**src/rtl/i2c_reg_pkg.sv**
```systemverilog
// Shared definitions for the I2C controller register bank and its APB bridge:
// register indices, bank geometry defaults and the bridge FSM encoding.
package i2c_reg_pkg;

  localparam logic [3:0] CTRL   = 4'd0;
  localparam logic [3:0] STATUS = 4'd1;
  localparam logic [3:0] DATA   = 4'd2;
  localparam logic [3:0] ADDR   = 4'd3;
  localparam logic [3:0] CONFIG = 4'd4;
  localparam logic [3:0] TIMING = 4'd5;

  localparam int unsigned NUM_REGS_DEF = 6;
  localparam logic [15:0] RO_MASK_DEF  = 16'h0002;

  typedef enum logic [1:0] {
    ST_IDLE = 2'd0,
    ST_XFER = 2'd1,
    ST_WAIT = 2'd2,
    ST_DONE = 2'd3
  } bridge_state_e;

endpackage

```
**src/rtl/i2c_apb_reg_bridge.sv**
```systemverilog
// APB3 completer driving the I2C register bank bus: one register access per
// APB transfer, WAIT_CYCLES extra wait states. Optional macro I2C_REG_BRIDGE_ERR_EN
// enables misalignment checking and PSLVERR reporting.
import i2c_reg_pkg::*;

module i2c_apb_reg_bridge #(
  parameter int unsigned WAIT_CYCLES = 0,
  parameter int unsigned NUM_REGS    = NUM_REGS_DEF,
  parameter logic [15:0] RO_MASK     = RO_MASK_DEF
) (
  input  logic        i_sys_clk,
  input  logic        i_rst_n,
  input  logic        i_psel,
  input  logic        i_penable,
  input  logic        i_pwrite,
  input  logic [5:0]  i_paddr,
  input  logic [31:0] i_pwdata,
  output logic [31:0] o_prdata,
  output logic        o_pready,
  output logic        o_pslverr,
  output logic [3:0]  o_reg_addr,
  output logic [31:0] o_reg_wdata,
  output logic        o_reg_write,
  input  logic [31:0] i_reg_rdata
);

  localparam bit         HAS_WAIT  = (WAIT_CYCLES > 0);
  localparam logic [3:0] WAIT_LOAD = 4'(WAIT_CYCLES - 1);

  bridge_state_e state_q, state_d;
  logic [3:0]    cnt_q, cnt_d;
  logic [3:0]    addr_q, addr_d;
  logic [31:0]   wdata_q, wdata_d;
  logic          write_q, write_d;
  logic          kill_q, kill_d;
  logic [31:0]   prdata_q, prdata_d;
  logic          reg_write_d, pready_d, pslverr_d;
  logic          reg_write_q, pready_q, pslverr_q;

  logic       setup;
  logic [3:0] idx;
  logic       misalign, out_of_range, read_only, kill_in;

  assign setup        = i_psel && !i_penable;
  assign idx          = i_paddr[5:2];
  assign misalign     = (i_paddr[1:0] != 2'b00);
  assign out_of_range = (32'(idx) >= NUM_REGS);
  assign read_only    = RO_MASK[idx];

  // kill_in suppresses the write strobe and forces read data to zero.
`ifdef I2C_REG_BRIDGE_ERR_EN
  assign kill_in   = misalign || out_of_range || (i_pwrite && read_only);
  assign pslverr_d = (state_d == ST_DONE) && kill_q;
`else
  logic unused_misalign;
  assign unused_misalign = misalign;
  assign kill_in   = out_of_range || (i_pwrite && read_only);
  assign pslverr_d = 1'b0;
`endif

  // NOTE: every always_comb output gets a default first so no path leaves it unassigned (no latches).
  always_comb begin
    state_d  = state_q;
    cnt_d    = cnt_q;
    addr_d   = addr_q;
    wdata_d  = wdata_q;
    write_d  = write_q;
    kill_d   = kill_q;
    prdata_d = prdata_q;
    unique case (state_q)
      ST_IDLE: begin
        if (setup) begin
          addr_d  = idx;
          wdata_d = i_pwdata;
          write_d = i_pwrite;
          kill_d  = kill_in;
          state_d = ST_XFER;
        end
      end
      ST_XFER: begin
        prdata_d = (!write_q && !kill_q) ? i_reg_rdata : 32'd0;
        if (HAS_WAIT) begin
          cnt_d   = WAIT_LOAD;
          state_d = ST_WAIT;
        end else begin
          state_d = ST_DONE;
        end
      end
      ST_WAIT: begin
        if (cnt_q == 4'd0) state_d = ST_DONE;
        else               cnt_d   = cnt_q - 4'd1;
      end
      ST_DONE: begin
        // Completion (psel && penable) and abort (!psel) both return to IDLE.
        if (!i_psel || i_penable) state_d = ST_IDLE;
      end
      default: state_d = ST_IDLE;
    endcase
  end

  assign reg_write_d = (state_d == ST_XFER) && write_d && !kill_d;
  assign pready_d    = (state_d == ST_DONE);

  // NOTE: sequential state uses non-blocking assignments so all flops update together.
  always_ff @(posedge i_sys_clk or negedge i_rst_n) begin
    if (!i_rst_n) begin
      state_q     <= ST_IDLE;
      cnt_q       <= 4'd0;
      addr_q      <= 4'd0;
      wdata_q     <= 32'd0;
      write_q     <= 1'b0;
      kill_q      <= 1'b0;
      prdata_q    <= 32'd0;
      reg_write_q <= 1'b0;
      pready_q    <= 1'b0;
      pslverr_q   <= 1'b0;
    end else begin
      state_q     <= state_d;
      cnt_q       <= cnt_d;
      addr_q      <= addr_d;
      wdata_q     <= wdata_d;
      write_q     <= write_d;
      kill_q      <= kill_d;
      prdata_q    <= prdata_d;
      reg_write_q <= reg_write_d;
      pready_q    <= pready_d;
      pslverr_q   <= pslverr_d;
    end
  end

  assign o_prdata    = prdata_q;
  assign o_pready    = pready_q;
  assign o_pslverr   = pslverr_q;
  assign o_reg_addr  = addr_q;
  assign o_reg_wdata = wdata_q;
  assign o_reg_write = reg_write_q;

endmodule

```
**config.mk**
```make
export PLATFORM = asap7
export DESIGN_NAME = i2c_apb_reg_bridge
export DESIGN_NICKNAME = d
export VERILOG_FILES = /design/src/rtl/i2c_reg_pkg.sv /design/src/rtl/i2c_apb_reg_bridge.sv
export SDC_FILE = /design/constraint.sdc
export NUM_CORES = 1
export LEC_CHECK = 0
export BUFFER_PORTS_ARGS = -buffer_cell BUFx2_ASAP7_75t_R
export CELL_PAD_IN_SITES_DETAIL_PLACEMENT = 1
export CELL_PAD_IN_SITES_GLOBAL_PLACEMENT = 1
export CORE_MARGIN = 3
export CORE_UTILIZATION = 41
export CORNER = BC
export CTS_BUF_LIST = BUFx8_ASAP7_75t_R
export CTS_CLUSTER_SIZE = 25
export DETAILED_ROUTE_END_ITERATION = 8
export GPL_ROUTABILITY_DRIVEN = 0
export PLACE_DENSITY = 0.88
export SYNTH_ARGS = -nofsm -noshare
export SYNTH_HDL_FRONTEND = slang
export SYNTH_SLANG_ARGS = --single-unit
```
**constraint.sdc**
```tcl
# times in ps, capacitances in fF
create_clock -name i_sys_clk -period 207 [get_ports i_sys_clk]
set_clock_uncertainty 5 [all_clocks]
set_input_delay 41.4 -clock i_sys_clk [delete_from_list [all_inputs] [get_ports i_sys_clk]]
set_output_delay 41.4 -clock i_sys_clk [all_outputs]
set_load 1 [all_outputs]
```
; Yosys cells after proc, flatten, opt, wreduce, memory -nomap -nowiden
; Memories as Yosys holds them, arrays and structs flattened.
; Index checks and enable logic that the tools add are counted.
[totals]
wordCells = 45
out_inout_bits = 71
n_memories = 1
mem_bits_ro = 16
reg_bits = 78
in_bits = 75
[memory_table]
columns = name, depth, width, read_ports, rd_ports_with_merged_regs, wr, line
row1 = (no name shown), 16, 1, 1, 0, 0, i2c_apb_reg_bridge.sv:48  ; assign read_only = RO_MASK[idx];
[op_classes]
n_reduce_logical = 16
order_cmp = 2
addsub = 1
bitwise = 1
muxes = 10
eq_ne = 5
[op_table]
columns = operator, n
row1 = 32-bit two-way mux, 1
row2 = 2-bit one-hot mux with 4 select lines, 1
row3 = 2-bit equality test (second input constant), 3
row4 = 2-bit two-way mux, 3
row5 = 1-bit logical AND, 5
row6 = 1-bit logical NOT, 5
row7 = 4-bit by 5-bit less-than comparator with 1-bit output (second input constant), 1
row8 = 1-bit two-way mux, 5
row9 = 2-bit by 1-bit equality test with 1-bit output (second input constant), 2
row10 = 4-bit by 3-bit >= comparator with 1-bit output (second input constant), 1
row11 = 4-bit logical NOT, 1
row12 = 2-bit AND reduction, 2
row13 = 4-bit by 1-bit subtractor with 4-bit output (second input constant), 1
row14 = 2-bit logical NOT, 1
row15 = 1-bit logical OR, 2
row16 = 1-bit NOT, 1

; Logic depth before layout (Yosys ltp)
; Gate-level depths: netlist of run 1.
[logic_depth]
depth_word = 8
depth_mapped = 6
depth_no_buf = 3

; Worst setup path after synthesis of run 1
; Ideal clock, no wire load.
[synth_path]
path_type = reg2reg
startpoint = register state_q[1]
endpoint = register prdata_q[16] (netlist: o_prdata[16])
setup_ps = 14.8
stages_incl_launch_ff = 5
slack_ps = 49.1
required_time_ps = 187.2
arrival_ps = 138.0
n_path_buf = 2
synth_period_minus_slack_ps = 157.9
path_cell_list = DFFASRHQNx1 > BUFx4f > AND4x2 > BUFx6f > AO22x1
[synth_via]
elab_chain_len = 1
[synth_rtl]
columns = element, line
row1 = "start, declared", i2c_apb_reg_bridge.sv:30  ; bridge_state_e state_q, state_d;
row2 = "start signal, assigned", i2c_apb_reg_bridge.sv:118  ; state_q <= state_d;
row3 = 2-bit by 1-bit equality test with 1-bit output, i2c_apb_reg_bridge.sv:70  ; unique case (state_q)
row4 = "end signal, assigned", i2c_apb_reg_bridge.sv:124  ; prdata_q <= prdata_d;
row5 = "end, declared", i2c_apb_reg_bridge.sv:36  ; logic [31:0] prdata_q, prdata_d;
; Every way passes these cells.
; A chain may end at the register's enable or synchronous reset.

; Worst setup path after layout of run 1
[layout_path]
startpoint = register state_q[0]
endpoint = register prdata_q[22] (netlist: o_prdata[22])
; The elaborated chain is that of the path after synthesis.

==> results of run 1 <==
-- worst max-delay path, cell delays in order, from the launching register on --
cell	delay [ps]
DFFASRHQNx1	65
INVx4	16
AND4x2	55
AO22x1	24
-- worst paths after layout --
| path | endpoint | slack (ps) | cells after the start |
|---|---|---|---|
| min in group i_sys_clk | o_prdata[11] | 7 | 2 |
| worst max register to register | o_prdata[22] | 19 | 3 |
| max in group asynchronous | o_reg_wdata[14] | 136 | 2 |
| worst min-delay path | o_prdata[6] | 2 | 1 |
| worst max-delay path | o_prdata[22] | 19 | 3 |
| worst min register to register | write_q | 34 | 1 |
-- flip-flops by register name, indices dropped and copies added, names as in the netlist --
name         flops
state_q          2
kill_q           1
o_reg_wdata     32
o_prdata        32
o_reg_addr       4
cnt_q            4
write_q          1
o_pready         1
o_reg_write      1
-- synthesized netlist by cell type (2+ instances only) --
cell type,instances
DFFASRHQNx1,78
INVx1,77
AND4x1,38
AO21x2,29
AO22x1,26
BUFx2,13
AO21x1,12
BUFx6f,11
AO22x2,7
NAND2x1,3
OA21x2,3
OAI21x1,3
AND2x2,2
AND3x1,2
NOR2x1,2
OR3x1,2
OR4x1,2
OR5x1,2
-- power by group through the flow --
stage / Sequential [W] / Combinational [W] / Clock (W)
6_report: 0.000882 / 0.000922 / 0.000451
5_1_grt: 0.000892 / 0.000982 / 0.000474
4_1_cts: 0.000885 / 0.000940 / 0.000455
3_5_place_dp: 0.000896 / 0.000934 / 0
3_3_place_gp: 0.000891 / 0.000920 / 0
2_1_floorplan: 0.000870 / 0.000643 / 0
-- per-layer routing --
layer | track usage | vias up
M1 | - | 1425
M2 | 0.106 | 2085
M3 | 0.118 | 236
M4 | 0.0275 | 131
M5 | 0.0605 | 2
M6 | 0 | 0
M7 | 0 | -
-- cell families (layout without fill, tap and decap cells) --
group | Yosys count | count (layout)
buffers and inverters | 103 | 247
flip-flops | 78 | 78
AND/OR/NAND/NOR | 57 | 57
AO/OA/AOI/OAI | 82 | 82
other | 2 | 79
-- stage by stage --
step,util,instances
floorplan,-,399
global placement,0.545,607
detailed placement,0.545,607
CTS,0.563,623
global route,0.563,623
finish,0.563,623
-- cell type report --
class,instances,share of cell area
timing repair buffer,153,0.169
multi-input combinational,139,0.225
inverter,78,0.0510
tie,79,0.0510
tap,80,0.0345
sequential,78,0.437
clock inverter,5,0.00452
clock buffer,11,0.0284
==> run_results.csv, run 1 <==
group,metric,value,unit
sta,setup_viol,0,
synthesis,synth_top_area_frac,0.580,
synthesis,postSynthAreaPerCell,0.158,µm²
sta,worst_slew_pin_slew,79.0,ps
pwr,power_frac_comb,0.409,
cells_and_area,nets,613,
place,port_buffers,142,
synthesis,yosys-top-cells-area,"DFFASRHQNx1 (58%), AND4x1 (7.6%), AO22x1 (6.7%), INVx1 (6.6%), AO21x2 (5.8%)",
sta,setup_ws,19.4,ps
synthesis,synth_compound_area_frac,0.185,
global_routing,grt_max_degree,41,
die,initial_core_util,0.425,
synthesis,synth_comb_area_leader,"compound AO/OA/AOI/OAI gates",
critical_path,rr_startpoint,"state_q[0]",
cts,cts_hold_buf,0,
place,dp_hpwl,1.23,mm
detailed_routing,drt-total-wl,1.54,mm
die,die_area,294,µm²
synthesis,netlist_area,51.0,µm²
cells_and_area,drive_gt1_frac,0.394,
global_routing,grt_usage,0.0629,
cells_and_area,diodes,0,
detailed_routing,wl_m2,462,µm
global_routing,grt_pass1_vias,3909,
synthesis,synth-seq-cells,78,
detailed_routing,routed-wl-m3,709,µm
pwr,ir_drop,0.0146,V
die,rows,40,
synthesis,ys.flop_type,"DFFASRHQNx1",
detailed_routing,dr_wl_m4,137,µm
place,dp_slack,25.0,ps
cts,cts.sinks,78,
detailed_routing,vias_per_cell,6.23,
pwr,p_leak,28.4,nW
cts,post-cts-setup-buffers,0,
synthesis,synthAdderAreaFrac,0,
cts,clk_latency,41,ps
cells_and_area,regArea,29.6,µm²
synthesis,synth-seq-area-share,0.580,
sta,timing.fmax,5.33,GHz
critical_path,cp-start-kind,"register",
cells_and_area,layout_commonest_cell,"BUFx2",
critical_path,required,228,ps
cts,htreeDepth,3,
pwr,p_int,0.00151,W
pwr,p_total,0.00226,W
critical_path,worstPathArrival,209,ps
cts,cts_buffers,9,
synthesis,synth_cells,322,
sta,final-hold-violation-count,0,
synthesis,synth_xor_area_frac,0,
run,cap_violations,0,
synthesis,synth-simple-area-share,0.113,
die,core,120,µm²
outcome,outcome,"complete, no violations",
detailed_routing,drc,0,
detailed_routing,drt_iter0_drc,91,
synthesis,yosysTopAreaCell,"DFFASRHQNx1",
die,die_w,17.2,µm
detailed_routing,vias,3879,
cts,cts_buffer_depth,2,
synthesis,yosysUniqueCellTypes,28,
cts,cts.repair.resized,0,
detailed_routing,first_pass_iters,4,
sta,rsz0062_at_grt,"no",
critical_path,crit_path_end_kind,"register",
global_routing,grt_first_pass_wirelength,2.31,mm
pwr,sequentialPowerShare,0.391,
die,num_io_pins,146,
pwr,p_switching,0.000742,W
global_routing,grt-ovfl-total,0,
die,die_h,17.2,µm
sta,relSlewSlack,0.753,
cells_and_area,syn2layout_area_growth,32.7,%
sta,period_share,0.906,
critical_path,critPathLaunch,"state_q[0]",
place,placed_area,65.5,µm²
pwr,power.density,33300,nW/µm²
synthesis,synth_async_sr_flop_share,1.00,
cts,cts_root_buf,"BUFx8",
cts,cts_tree,"done",
sta,finalCriticalPeriod,188,ps
pwr,swShare,0.329,
detailed_routing,ant_nets,0,
pwr,p_clk_frac,0.200,
critical_path,critPathKind,"reg -> reg",
cells_and_area,multi_input_area,15.2,µm²
synthesis,yosys_warnings,1,
cells_and_area,fin_area,67.7,µm²
cells_and_area,final_cell_mix,"BUFx2 (142), INVx1 (79), DFFASRHQNx1 (78), TIEHIx1 (78), AND4x1 (38)",
critical_path,crit_fanout,32,
detailed_routing,wl_per_cell,2.47,µm
cells_and_area,fill_cells,878,
sta,timing.hold.ws,1.50,ps
sta,maxSlewViolCount,0,
sta,setup_tns,0,ps
worst_hold_path,min_path_type,"in -> async",
cts,clk_pin_slew,12,ps
(Power assumes the default switching activity.)
==> inputs of run 2 (changes only) <==
--- a/config.mk
+++ b/config.mk
@@ -8,7 +8,7 @@
 export BUFFER_PORTS_ARGS = -buffer_cell BUFx2_ASAP7_75t_R
 export CELL_PAD_IN_SITES_DETAIL_PLACEMENT = 1
 export CELL_PAD_IN_SITES_GLOBAL_PLACEMENT = 1
-export CORE_MARGIN = 3
+export CORE_MARGIN = 1
 export CORE_UTILIZATION = 41
 export CORNER = BC
 export CTS_BUF_LIST = BUFx8_ASAP7_75t_R
==> run_results.csv, run 2 (synthesis gave the netlist of run 1 again) <==
group,metric,value,unit
die,core,123,µm²
pwr,ir_drop,0.0146,V
detailed_routing,vias_per_cell,6.27,
die,die_area,173,µm²
pwr,p_leak,28.0,nW
die,rows,41,
global_routing,grt_pass1_vias,3877,
critical_path,reg2reg_setup_slack,18,ps
sta,maxSlewViolCount,0,
critical_path,critPathKind,"reg -> reg",
critical_path,cp-start-kind,"register",
global_routing,grt_max_degree,42,
global_routing,grt-ovfl-total,0,
sta,period_share,0.911,
detailed_routing,first_pass_iters,3,
sta,worst_slew_pin_slew,96.9,ps
cells_and_area,syn2layout_area_growth,32.5,%
die,die_h,13.2,µm
sta,timing.hold.ws,6.46,ps
worst_hold_path,holdPathEnd,"o_prdata[28]",
sta,relSlewSlack,0.697,
critical_path,crit_fanout,32,
detailed_routing,drt-total-wl,1.24,mm
worst_hold_path,min_from,"i_reg_rdata[28]",
cts,clk_pin_slew,12,ps
detailed_routing,wl_per_cell,1.99,µm
cts,cts_root_buf,"BUFx8",
die,die_w,13.2,µm
place,port_buffers,142,
detailed_routing,ant_nets,0,
critical_path,reg2reg_depth,3,
cells_and_area,nets,614,
detailed_routing,drc,0,
cts,cts_buffer_depth,2,
critical_path,worstPathArrival,209,ps
critical_path,crit_path_end_kind,"register",
cells_and_area,final_cell_mix,"BUFx2 (144), INVx1 (79), DFFASRHQNx1 (78), TIEHIx1 (78), AND4x1 (38)",
cts,cts.sinks,78,
die,num_io_pins,146,
detailed_routing,vias,3927,
cts,htreeDepth,3,
cells_and_area,drive_gt1_frac,0.395,
cts,cts_buffers,9,
place,dp_hpwl,916,µm
cts,cts_tree,"done",
critical_path,rr_startpoint,"state_q[0]",
pwr,power.density,32800,nW/µm²
cts,post-cts-setup-buffers,0,
critical_path,path_buf_inv,1,
sta,final-hold-violation-count,0,
cts,cts.repair.resized,0,
sta,setup_tns,0,ps
sta,timing.fmax,5.30,GHz
critical_path,rr_endpoint,"o_prdata[27]",
cells_and_area,fin_util,0.549,
cells_and_area,diodes,0,
critical_path,required,227,ps
sta,rsz0062_at_grt,"no",
critical_path,cp_cell_sequence,"INVx4 > AND4x2 > AO22x1",
critical_path,crit_family,"flip-flops",
cells_and_area,fill_cells,898,
critical_path,worst_path_max_delay_cell,"DFFASRHQNx1",
global_routing,grt_usage,0.0883,
sta,finalCriticalPeriod,189,ps
detailed_routing,drt_iter0_drc,76,
cts,clk_latency,40,ps
outcome,outcome,"complete, no violations",
critical_path,max_stage_delay,66,ps
worst_hold_path,min_path_type,"in -> reg",
die,initial_core_util,0.414,
pwr,p_total,0.00222,W
global_routing,grt_first_pass_wirelength,1.97,mm
cells_and_area,layout_commonest_cell,"BUFx2",
run,cap_violations,0,
sta,setup_viol,0,
worst_hold_path,worstHoldPathCells,2,
[run 2: cell types whose count changed in the layout (fill, tap and decap cells not counted)]
cell and change:
BUFx2 +2, BUFx3 +1, BUFx6f -2, BUFx8 -1
INVx3 +2, INVx5 -1
[run 2: worst register-to-register path, stage delays in order (launching register included)]
cell and delay [ps]:
DFFASRHQNx1 66, INVx4 18, AND4x2 57, AO22x1 29
[run 2: per-layer routing]
metal | global-route usage | up-vias | wire [µm]
M1 | - | 1427 | -
M2 | 0.180 | 2113 | 434
M3 | 0.176 | 270 | 597
M4 | 0.0282 | 117 | 101
M5 | 0.0525 | 0 | 110
M6 | 0 | 0 | 0
M7 | 0 | - | 0
[run 2: what timing repair did]
action                                  4_1_cts  5_1_grt
endpoints found under the setup margin        0        0
endpoints found under the hold margin         5        1
hold buffers                                  1        1
[run 2: worst max path at each step]
stage,startpoint,endpoint,cells past startpoint
2_1_floorplan,state_q[1],o_prdata[16],4
3_3_place_gp,state_q[0],o_prdata[31],3
3_5_place_dp,state_q[0],o_prdata[30],3
4_1_cts,state_q[0],o_prdata[4],3
5_1_grt,state_q[0],o_prdata[27],3
6_report,state_q[0],o_prdata[27],3
[run 2: stage by stage]
step | setup WS, ps | instances | cell area (µm²)
5_1_grt | 13.2 | 626 | 67.6
4_1_cts | 22.3 | 625 | 67.5
2_1_floorplan | 49.1 | 399 | 54.4
3_3_place_gp | 27.2 | 608 | 65.3
6_report | 18.4 | 626 | 67.6
3_5_place_dp | 24.1 | 608 | 65.3
[run 2: power breakdown]
part / total [W] / internal, W / switching [W]
clock network: 0.000429 / 0.000228 / 0.000201
logic: 0.000909 / 0.000468 / 0.000441
registers: 0.000881 / 0.000796 / 0.0000849
total: 0.00222 / 0.00149 / 0.000727
[run 2: cell type report]
| class | count | area, µm² | area share |
|---|---|---|---|
| sequential | 78 | 29.6 | 0.438 |
| multi-input combinational | 139 | 15.2 | 0.225 |
| timing repair buffer | 154 | 11.4 | 0.168 |
| inverter | 78 | 3.46 | 0.0511 |
| tie | 79 | 3.46 | 0.0511 |
| tap | 82 | 2.39 | 0.0354 |
| clock buffer | 10 | 1.75 | 0.0259 |
| clock inverter | 6 | 0.350 | 0.00518 |
==> inputs of run 3 (changes only) <==
--- a/config.mk
+++ b/config.mk
@@ -6,16 +6,14 @@
 export NUM_CORES = 1
 export LEC_CHECK = 0
 export BUFFER_PORTS_ARGS = -buffer_cell BUFx2_ASAP7_75t_R
-export CELL_PAD_IN_SITES_DETAIL_PLACEMENT = 1
-export CELL_PAD_IN_SITES_GLOBAL_PLACEMENT = 1
 export CORE_MARGIN = 1
-export CORE_UTILIZATION = 41
+export CORE_UTILIZATION = 50
 export CORNER = BC
 export CTS_BUF_LIST = BUFx8_ASAP7_75t_R
 export CTS_CLUSTER_SIZE = 25
 export DETAILED_ROUTE_END_ITERATION = 8
 export GPL_ROUTABILITY_DRIVEN = 0
-export PLACE_DENSITY = 0.88
+export PLACE_DENSITY = 0.85
 export SYNTH_ARGS = -nofsm -noshare
 export SYNTH_HDL_FRONTEND = slang
 export SYNTH_SLANG_ARGS = --single-unit
==> run_results.csv, run 3 (synthesis gave the netlist of run 1 again) <==
group,metric,value,unit
detailed_routing,drc,0,
critical_path,worst_path_max_delay_cell,"DFFASRHQNx1",
cts,cts.repair.resized,0,
global_routing,grt-ovfl-total,0,
sta,setup_ws,14.3,ps
critical_path,crit_family,"flip-flops",
critical_path,rr_startpoint,"state_q[0]",
pwr,power.density,33100,nW/µm²
die,die_area,146,µm²
critical_path,worstPathArrival,214,ps
sta,setup_tns,0,ps
cts,cts_hold_buf,0,
sta,final-hold-violation-count,0,
cts,cts_buffer_depth,2,
sta,rsz0062_at_grt,"no",
detailed_routing,drt-total-wl,1.15,mm
cells_and_area,fin_util,0.672,
critical_path,path_buf_inv,2,
cells_and_area,diodes,0,
worst_hold_path,min_path_type,"in -> async",
cells_and_area,fill_cells,503,
cells_and_area,nets,612,
outcome,outcome,"complete, no violations",
place,post-place-cells,600,
die,core,100,µm²
cts,post-cts-setup-buffers,0,
detailed_routing,ant_nets,0,
critical_path,critPathKind,"reg -> reg",
die,rows,37,
critical_path,required,228,ps
pwr,ir_drop,0.0104,V
cells_and_area,drive_gt1_frac,0.396,
run,cap_violations,0,
cells_and_area,final_cells,615,
critical_path,crit_path_end_kind,"register",
cells_and_area,layout_commonest_cell,"BUFx2",
place,port_buffers,142,
critical_path,cp-start-kind,"register",
die,die_h,12.1,µm
cells_and_area,regArea,29.6,µm²
place,dp_slack,22.3,ps
place,dp_hpwl,861,µm
critical_path,reg2reg_depth,5,
sta,worst_slew_pin_slew,75.2,ps
cts,cts_buffers,9,
cts,clk_pin_slew,13,ps
critical_path,reg2reg_setup_slack,14,ps
global_routing,grt_usage,0.0968,
sta,setup_viol,0,
critical_path,cp_cell_sequence,"BUFx3 > NAND2x2 > OR3x1 > BUFx6f > AO21x2",
global_routing,grt_max_degree,39,
detailed_routing,drt_iter0_drc,161,
critical_path,max_stage_delay,65,ps
pwr,p_leak,28.3,nW
sta,finalCriticalPeriod,193,ps
cts,clk_latency,40,ps
cts,cts_tree,"done",
detailed_routing,first_pass_iters,3,
cells_and_area,multi_input_area,15.2,µm²
critical_path,rr_endpoint,"o_reg_wdata[29]",
sta,timing.hold.ws,2.12,ps
global_routing,grt_pass1_vias,3870,
detailed_routing,wl_per_cell,1.87,µm
sta,timing.fmax,5.19,GHz
critical_path,crit_fanout,31,
sta,maxSlewViolCount,0,
sta,period_share,0.931,
cts,cts.sinks,78,
cells_and_area,syn2layout_area_growth,32.2,%
detailed_routing,vias_per_cell,6.33,
die,die_w,12.1,µm
cts,htreeDepth,3,
cells_and_area,final_cell_mix,"BUFx2 (142), DFFASRHQNx1 (78), TIEHIx1 (78)",
cts,cts_root_buf,"BUFx8",
die,initial_core_util,0.508,
global_routing,grt_first_pass_wirelength,1.83,mm
detailed_routing,vias,3892,
die,num_io_pins,146,
sta,relSlewSlack,0.765,
## run 3: area by class of cell
type | count | share of cell area
clock inverters | 4 | 0.00389
flip-flops and latches | 78 | 0.438
tie cells | 79 | 0.0512
well taps | 74 | 0.0320
multi-input cells | 139 | 0.226
clock buffers | 11 | 0.0285
inverters | 78 | 0.0512
repair buffers | 152 | 0.169
## run 3: metal layers
layer / up-vias / global-route usage / wire length [µm]
M1: 1422 / - / -
M2: 2059 / 0.195 / 365
M3: 287 / 0.188 / 553
M4: 124 / 0.0249 / 95
M5: 0 / 0.0732 / 133
M6: 0 / 0 / 0
M7: - / 0 / 0
## run 3: stage by stage
stage / instance area (µm²) / total power, W
after detailed placement: 65.3 / 0.00180
after CTS: 67.4 / 0.00224
after floorplan: 54.4 / 0.00151
after global placement: 65.3 / 0.00178
after global routing: 67.4 / 0.00231
final: 67.4 / 0.00223
## run 3: worst max path at each step
| stage | startpoint | end | slack [ps] | cells after the start |
|---|---|---|---|---|
| floorplan | state_q[1] | o_prdata[16] | 49 | 4 |
| global placement | state_q[0] | o_reg_wdata[28] | 26 | 5 |
| detailed placement | state_q[0] | o_reg_wdata[27] | 22 | 5 |
| CTS | state_q[0] | o_reg_wdata[27] | 20 | 5 |
| global route | state_q[0] | o_reg_wdata[20] | 13 | 5 |
| finish | state_q[0] | o_reg_wdata[29] | 14 | 5 |
## run 3: worst reg2reg max path: stages, from the launching register on
cell and delay, ps:
DFFASRHQNx1 65, BUFx3 26, NAND2x2 10, OR3x1 20, BUFx6f 22, AO21x2 31
## run 3: power by group
group | switching [W] | internal [W] | total (W)
Sequential | 0.0000829 | 0.000795 | 0.000878
Combinational | 0.000439 | 0.000469 | 0.000908
Clock | 0.000198 | 0.000247 | 0.000445
